`src/rtl/controller_pkg.sv`:
```
// controller_pkg: state encodings, opcode/funct constants and control-field encodings for the multicycle MIPS controller
package controller_pkg;
  typedef enum logic [3:0] {
    FETCH1  = 4'd0,
    FETCH2  = 4'd1,
    FETCH3  = 4'd2,
    FETCH4  = 4'd3,
    DECODE  = 4'd4,
    MEMADR  = 4'd5,
    LBRD    = 4'd6,
    LBWR    = 4'd7,
    SBWR    = 4'd8,
    RTYPEEX = 4'd9,
    RTYPEWR = 4'd10,
    BEQEX   = 4'd11,
    JEX     = 4'd12,
    ADDIEX  = 4'd13,
    ADDIWR  = 4'd14
  } state_t;
  localparam logic [5:0] OP_RTYPE = 6'b000000;
  localparam logic [5:0] OP_LB    = 6'b100000;
  localparam logic [5:0] OP_SB    = 6'b101000;
  localparam logic [5:0] OP_BEQ   = 6'b000100;
  localparam logic [5:0] OP_J     = 6'b000010;
  localparam logic [5:0] OP_ADDI  = 6'b001000;
  localparam logic [5:0] F_ADD = 6'b100000;
  localparam logic [5:0] F_SUB = 6'b100010;
  localparam logic [5:0] F_AND = 6'b100100;
  localparam logic [5:0] F_OR  = 6'b100101;
  localparam logic [5:0] F_SLT = 6'b101010;
  localparam logic [2:0] ALU_ADD = 3'b010;
  localparam logic [2:0] ALU_SUB = 3'b110;
  localparam logic [2:0] ALU_AND = 3'b000;
  localparam logic [2:0] ALU_OR  = 3'b001;
  localparam logic [2:0] ALU_SLT = 3'b111;
  localparam logic [1:0] SRCB_B   = 2'b00;
  localparam logic [1:0] SRCB_ONE = 2'b01;
  localparam logic [1:0] SRCB_IMM = 2'b10;
  localparam logic [1:0] SRCB_X4  = 2'b11;
  localparam logic [1:0] PC_ALU    = 2'b00;
  localparam logic [1:0] PC_ALUOUT = 2'b01;
  localparam logic [1:0] PC_JUMP   = 2'b10;
  localparam logic [1:0] ALUOP_ADD   = 2'b00;
  localparam logic [1:0] ALUOP_SUB   = 2'b01;
  localparam logic [1:0] ALUOP_FUNCT = 2'b10;
endpackage

```
`src/rtl/controller_aludec.sv`:
```
// aludec: maps aluop (+ funct for R-type) to alucontrol; ports aluop[1:0], funct[5:0] in, alucontrol[2:0] out
module aludec
  import controller_pkg::*;
(
  input  logic [1:0] aluop,
  input  logic [5:0] funct,
  output logic [2:0] alucontrol
);
  always_comb begin
    alucontrol = ALU_ADD;
    if (aluop == ALUOP_SUB)
      alucontrol = ALU_SUB;
    else if (aluop == ALUOP_FUNCT)
      case (funct)
        F_SUB:   alucontrol = ALU_SUB;
        F_AND:   alucontrol = ALU_AND;
        F_OR:    alucontrol = ALU_OR;
        F_SLT:   alucontrol = ALU_SLT;
        default: alucontrol = ALU_ADD;
      endcase
  end
endmodule

```
`src/rtl/controller.sv`:
```
// controller: multicycle MIPS control FSM; in clk/reset/op/funct/zero, out all datapath strobes, alucontrol and pcen
module controller
  import controller_pkg::*;
(
  input  logic       clk,
  input  logic       reset,
  input  logic [5:0] op,
  input  logic [5:0] funct,
  input  logic       zero,
  output logic       memread,
  output logic       memwrite,
  output logic       alusrca,
  output logic [1:0] alusrcb,
  output logic [2:0] alucontrol,
  output logic       iord,
  output logic [3:0] irwrite,
  output logic       memtoreg,
  output logic       regdst,
  output logic       regwrite,
  output logic [1:0] pcsource,
  output logic       pcen
);
  state_t state, next_state;
  logic [1:0] aluop;
  logic pcwrite, pcwritecond;
  always_ff @(posedge clk or posedge reset)
    if (reset) state <= FETCH1;
    else state <= next_state;
  always_comb begin
    next_state = FETCH1;
    case (state)
      FETCH1:  next_state = FETCH2;
      FETCH2:  next_state = FETCH3;
      FETCH3:  next_state = FETCH4;
      FETCH4:  next_state = DECODE;
      DECODE:
        case (op)
          OP_LB, OP_SB: next_state = MEMADR;
          OP_RTYPE:     next_state = RTYPEEX;
          OP_BEQ:       next_state = BEQEX;
          OP_J:         next_state = JEX;
          OP_ADDI:      next_state = ADDIEX;
          default:      next_state = FETCH1;
        endcase
      MEMADR:  next_state = (op == OP_LB) ? LBRD : SBWR;
      LBRD:    next_state = LBWR;
      RTYPEEX: next_state = RTYPEWR;
      ADDIEX:  next_state = ADDIWR;
      default: next_state = FETCH1;
    endcase
  end
  always_comb begin
    memread = 1'b0;
    memwrite = 1'b0;
    alusrca = 1'b0;
    alusrcb = SRCB_B;
    aluop = ALUOP_ADD;
    iord = 1'b0;
    irwrite = 4'b0000;
    memtoreg = 1'b0;
    regdst = 1'b0;
    regwrite = 1'b0;
    pcsource = PC_ALU;
    pcwrite = 1'b0;
    pcwritecond = 1'b0;
    case (state)
      FETCH1, FETCH2, FETCH3, FETCH4: begin
        memread = 1'b1;
        iord = 1'b1;
        alusrca = 1'b1;
        alusrcb = SRCB_ONE;
        pcwrite = 1'b1;
        irwrite = 4'b0001 << state[1:0];
      end
      DECODE: begin
        alusrca = 1'b1;
        alusrcb = SRCB_X4;
      end
      MEMADR, ADDIEX: alusrcb = SRCB_IMM;
      LBRD: memread = 1'b1;
      LBWR: begin
        regwrite = 1'b1;
        regdst = 1'b1;
      end
      SBWR: memwrite = 1'b1;
      RTYPEEX: aluop = ALUOP_FUNCT;
      RTYPEWR: begin
        regwrite = 1'b1;
        memtoreg = 1'b1;
      end
      BEQEX: begin
        aluop = ALUOP_SUB;
        pcwritecond = 1'b1;
        pcsource = PC_ALUOUT;
      end
      JEX: begin
        pcwrite = 1'b1;
        pcsource = PC_JUMP;
      end
      ADDIWR: begin
        regwrite = 1'b1;
        regdst = 1'b1;
        memtoreg = 1'b1;
      end
      default: ;
    endcase
  end
  assign pcen = pcwrite | (pcwritecond & zero);
  aludec u_aludec (.aluop(aluop), .funct(funct), .alucontrol(alucontrol));
endmodule

```
`config.mk`:
```
export PLATFORM = ihp-sg13g2
export DESIGN_NAME = controller
export DESIGN_NICKNAME = d
export VERILOG_FILES = /design/src/rtl/controller_pkg.sv /design/src/rtl/controller_aludec.sv /design/src/rtl/controller.sv
export SDC_FILE = /design/constraint.sdc
export NUM_CORES = 1
export LEC_CHECK = 0
export ABC_AREA = 0
export BUFFER_PORTS_ARGS = -buffer_cell sg13g2_buf_2
export CAP_MARGIN = 20
export CORE_AREA = 24 24 87 90
export CTS_BUF_LIST = sg13g2_buf_2 sg13g2_buf_4 sg13g2_buf_8
export DETAILED_ROUTE_END_ITERATION = 8
export DIE_AREA = 0 0 111 114
export SKIP_CTS_REPAIR_TIMING = 1
export SYNTH_ARGS = -nofsm -noshare
export SYNTH_HDL_FRONTEND = slang
export SYNTH_SLANG_ARGS = --single-unit
```
`constraint.sdc`:
```
create_clock -name clk -period 0.8 [get_ports clk]
set_input_delay 0.16 -clock clk [delete_from_list [all_inputs] [get_ports clk]]
set_output_delay 0.16 -clock clk [all_outputs]
set_load 0.02 [all_outputs]
```
==> summary.txt <==
Outcome
  – Status: complete, but fails checks
  – Violated checks: setup timing

Routing
  – WL Metal3: 1.356 mm
  – Drt total wl: 3.216 mm
  – Drt via density: 5.093
  – WL/cell: 21.44 um
  – Starting DRC count in detailed routing: 68
  – Final ANT Viol Nets: 0
  – Drt pass-1 iters: 4
  – Routed wl Metal4: 0 um
  – DRT Metal2 WL: 1.860 mm
  – Via count: 764
  – DRC Markers: 0

Synthesis
  – Synthesized area: 945.3 um2
  – Avg Cell Area, Syn: 11.39 um2
  – Post-synthesis compound-gate area fraction: 14.20%
  – Post-synthesis xor/xnor area fraction: 3.071%
  – Post-synth top area cell: dfrbpq_1
  – Synth top area cells: dfrbpq_1 (21%), nor2_1 (9.2%), nand2b_1 (7.7%), a21oi_1 (6.7%), nor3_1 (6.7%)
  – Cell variety after synth: 25
  – Synth top area share: 20.73%
  – Multiplexer area fraction after synthesis: 0%
  – Syn Inst Count: 83
  – #FFs+latches synth: 4
  – Warnings from Yosys: 1
  – Seq/Total Area, Yosys: 20.73%
  – Main combinational cell family by area after synthesis: simple AND/OR/NAND/NOR gates
  – Synth Net Count: 98
  – Simple-gate share of the synthesized area: 49.52%

Setup path
  – Crit path launch type: register
  – Critical path capture point type: output port
  – Crit Path Category: register to output port
  – Worst R2R Setup Slack: -0.11 ns
  – Crit path DAT: 0.85 ns
  – Worst EP required: 0.64 ns
  – Max FO, Critical Path: 4

Die
  – # IOs: 34
  – Die area: 0.01265 mm2
  – Core box area: 0.003803 mm2
  – FP Rows: 16
  – N_taps: 0
  – Die Height: 114 um
  – Starting Density: 24.86%
  – DIE WIDTH: 111 um

Power
  – Clock power frac: 5.2%
  – Peak VDD IR: 0.01099 V
  – Internal cell power: 1.433 mW
  – Pwr dens: 1298 mW/mm2
  – Leak: 140.9 nW
  – Pwr Total: 2.336 mW
  – Net Switching: 903.2 uW
  – Sw Ratio: 38.66%
  – Seq pwr share: 19.7%
  – Combinational share of power: 75.0%

Global route
  – Initial antenna violation count: 0
  – First-pass GRT wire length: 4.636 mm
  – Gr usage total: 3.270%
  – Largest net degree at the start of global routing: 7
  – Vias in the first global route: 756
  – Overflow after GRT: 0

CTS
  – Clock latency on the worst-skew pair: 0.14 ns
  – Clk sinks: 4
  – Root Driver: buf_2
  – TritonCTS Buffers: 3
  – Max clock buf depth: 2
  – H-tree depth: 1
  – CTS tree: done
  – CTS clk-pin slew, worst paths: 0.03 ns

Layout
  – Max FFs per register: 4
  – Largest regs: state (4)
  – Share of layout cells above drive strength 1: 48.67%
  – Area growth syn-to-layout: 90.40%
  – Post-layout util: 47.33%
  – Most frequent cells in the layout: buf_2 (31), buf_1 (24), buf_8 (15)
  – Multi-input gate area: 707.6 um2
  – Ant diodes: 0
  – Fill cells: 235
  – Fin nets: 167
  – Register area: 203.2 um2
  – Largest Register: state
  – Most common cell after layout, fill and taps aside: buf_2

Placed design
  – Pre-CTS setup slack: -0.1054 ns
  – Post-DP HPWL: 2.558 mm
  – Gpl congestion: 0.5376
  – Port Buffers: 33

Timing
  – Fmax: 0.9853 GHz
  – Final worst slack: -0.2149 ns
  – Final setup vio count: 22
  – Normalized max-slew margin: 94.24%
  – Count of final max-slew check failures: 0
  – Min Tclk post-route: 1.015 ns
  – Max-fanout violation count: 0
  – Final Cycle Share: 126.9%
  – RSZ-0062 raised after global routing: yes
  – Final Hold Viols: 0
  – Clk_skew: 0.001737 ns
  – Worst Tran Pin Value: 0.1444 ns

Flow run
  – Max_cap viols: 0

Hold path
  – Hold Crit Class: input port to register
==> cell families (layout without fill, tap and decap cells) <==
group                  count (synthesis)  count (layout)
AND/OR/NAND/NOR                       50              50
AO/OA/AOI/OAI                         14              14
buffers and inverters                 13              80
flip-flops                             4               4
XOR/XNOR                               2               2
==> power by group through the flow <==
| stage | Sequential (mW) | Combinational, mW | Clock (mW) |
|---|---|---|---|
| after floorplan | 0.426 | 0.774 | 0 |
| after global placement | 0.427 | 1.14 | 0 |
| after detailed placement | 0.429 | 1.16 | 0 |
| after CTS | 0.427 | 1.16 | 0.125 |
| after global routing | 0.466 | 1.89 | 0.133 |
| final | 0.461 | 1.75 | 0.122 |
==> critical path, cell delays in order (launching register included) <==
cell and delay, ns:
dfrbpq_2 0.20, and2_2 0.11, nand4_1 0.12, buf_1 0.10, nand2b_1 0.08, buf_2 0.10
==> area by class of cell <==
class                           instances  share of cell area (%)
Sequential cell                         4                   11.29
Clock buffer                            3                   1.512
Multi-Input combinational cell         66                   39.31
Timing Repair Buffer                   69                   45.06
Inverter                                8                   2.823
==> layer usage <==
layer	global-route usage, %	vias up	part of all wire (%)
Metal1	-	417	-
Metal2	8.716	347	58
Metal3	4.888	0	42
Metal4	0	0	0
Metal5	0	-	0
==> through the flow <==
step                cells  instance area, um2  TNS [ns]  hold WS, ns
CTS                   140                1408    -3.415       0.2661
detailed placement    137                1381   -0.6069       0.4096
global placement      137                1381   -0.3813       0.4106
floorplan              83               974.3   -0.1129       0.2409
global route          150                1800    -4.143       0.2743
finish                150                1800    -2.962       0.2711
==> worst paths after layout <==
check | cells after the start | to | from
setup / recovery | 5 | alucontrol[1] | state[0]
hold / removal | 3 | state[3] | op[5]
setup reg to reg | 5 | state[3] | state[1]
hold reg to reg | 2 | state[0] | state[3]
max in group asynchronous | 2 | state[1] | reset
min in group asynchronous | 2 | state[2] | reset
==> synth_stat cells <==
master    number
a21oi_1        7
a221oi_1       1
a22oi_1        1
and2_1         4
buf_1          1
buf_4          3
buf_8          1
dfrbpq_1       4
inv_1          8
nand2_1        5
nand2b_1       8
nand2b_2       1
nand3_1        2
nand4_1        1
nor2_1        12
nor2b_1        2
nor3_1         7
nor4_1         2
nor4_2         2
o21ai_1        5
or2_1          2
or3_1          1
or4_1          1
xnor2_1        1
xor2_1         1
(Power assumes the default switching activity.)
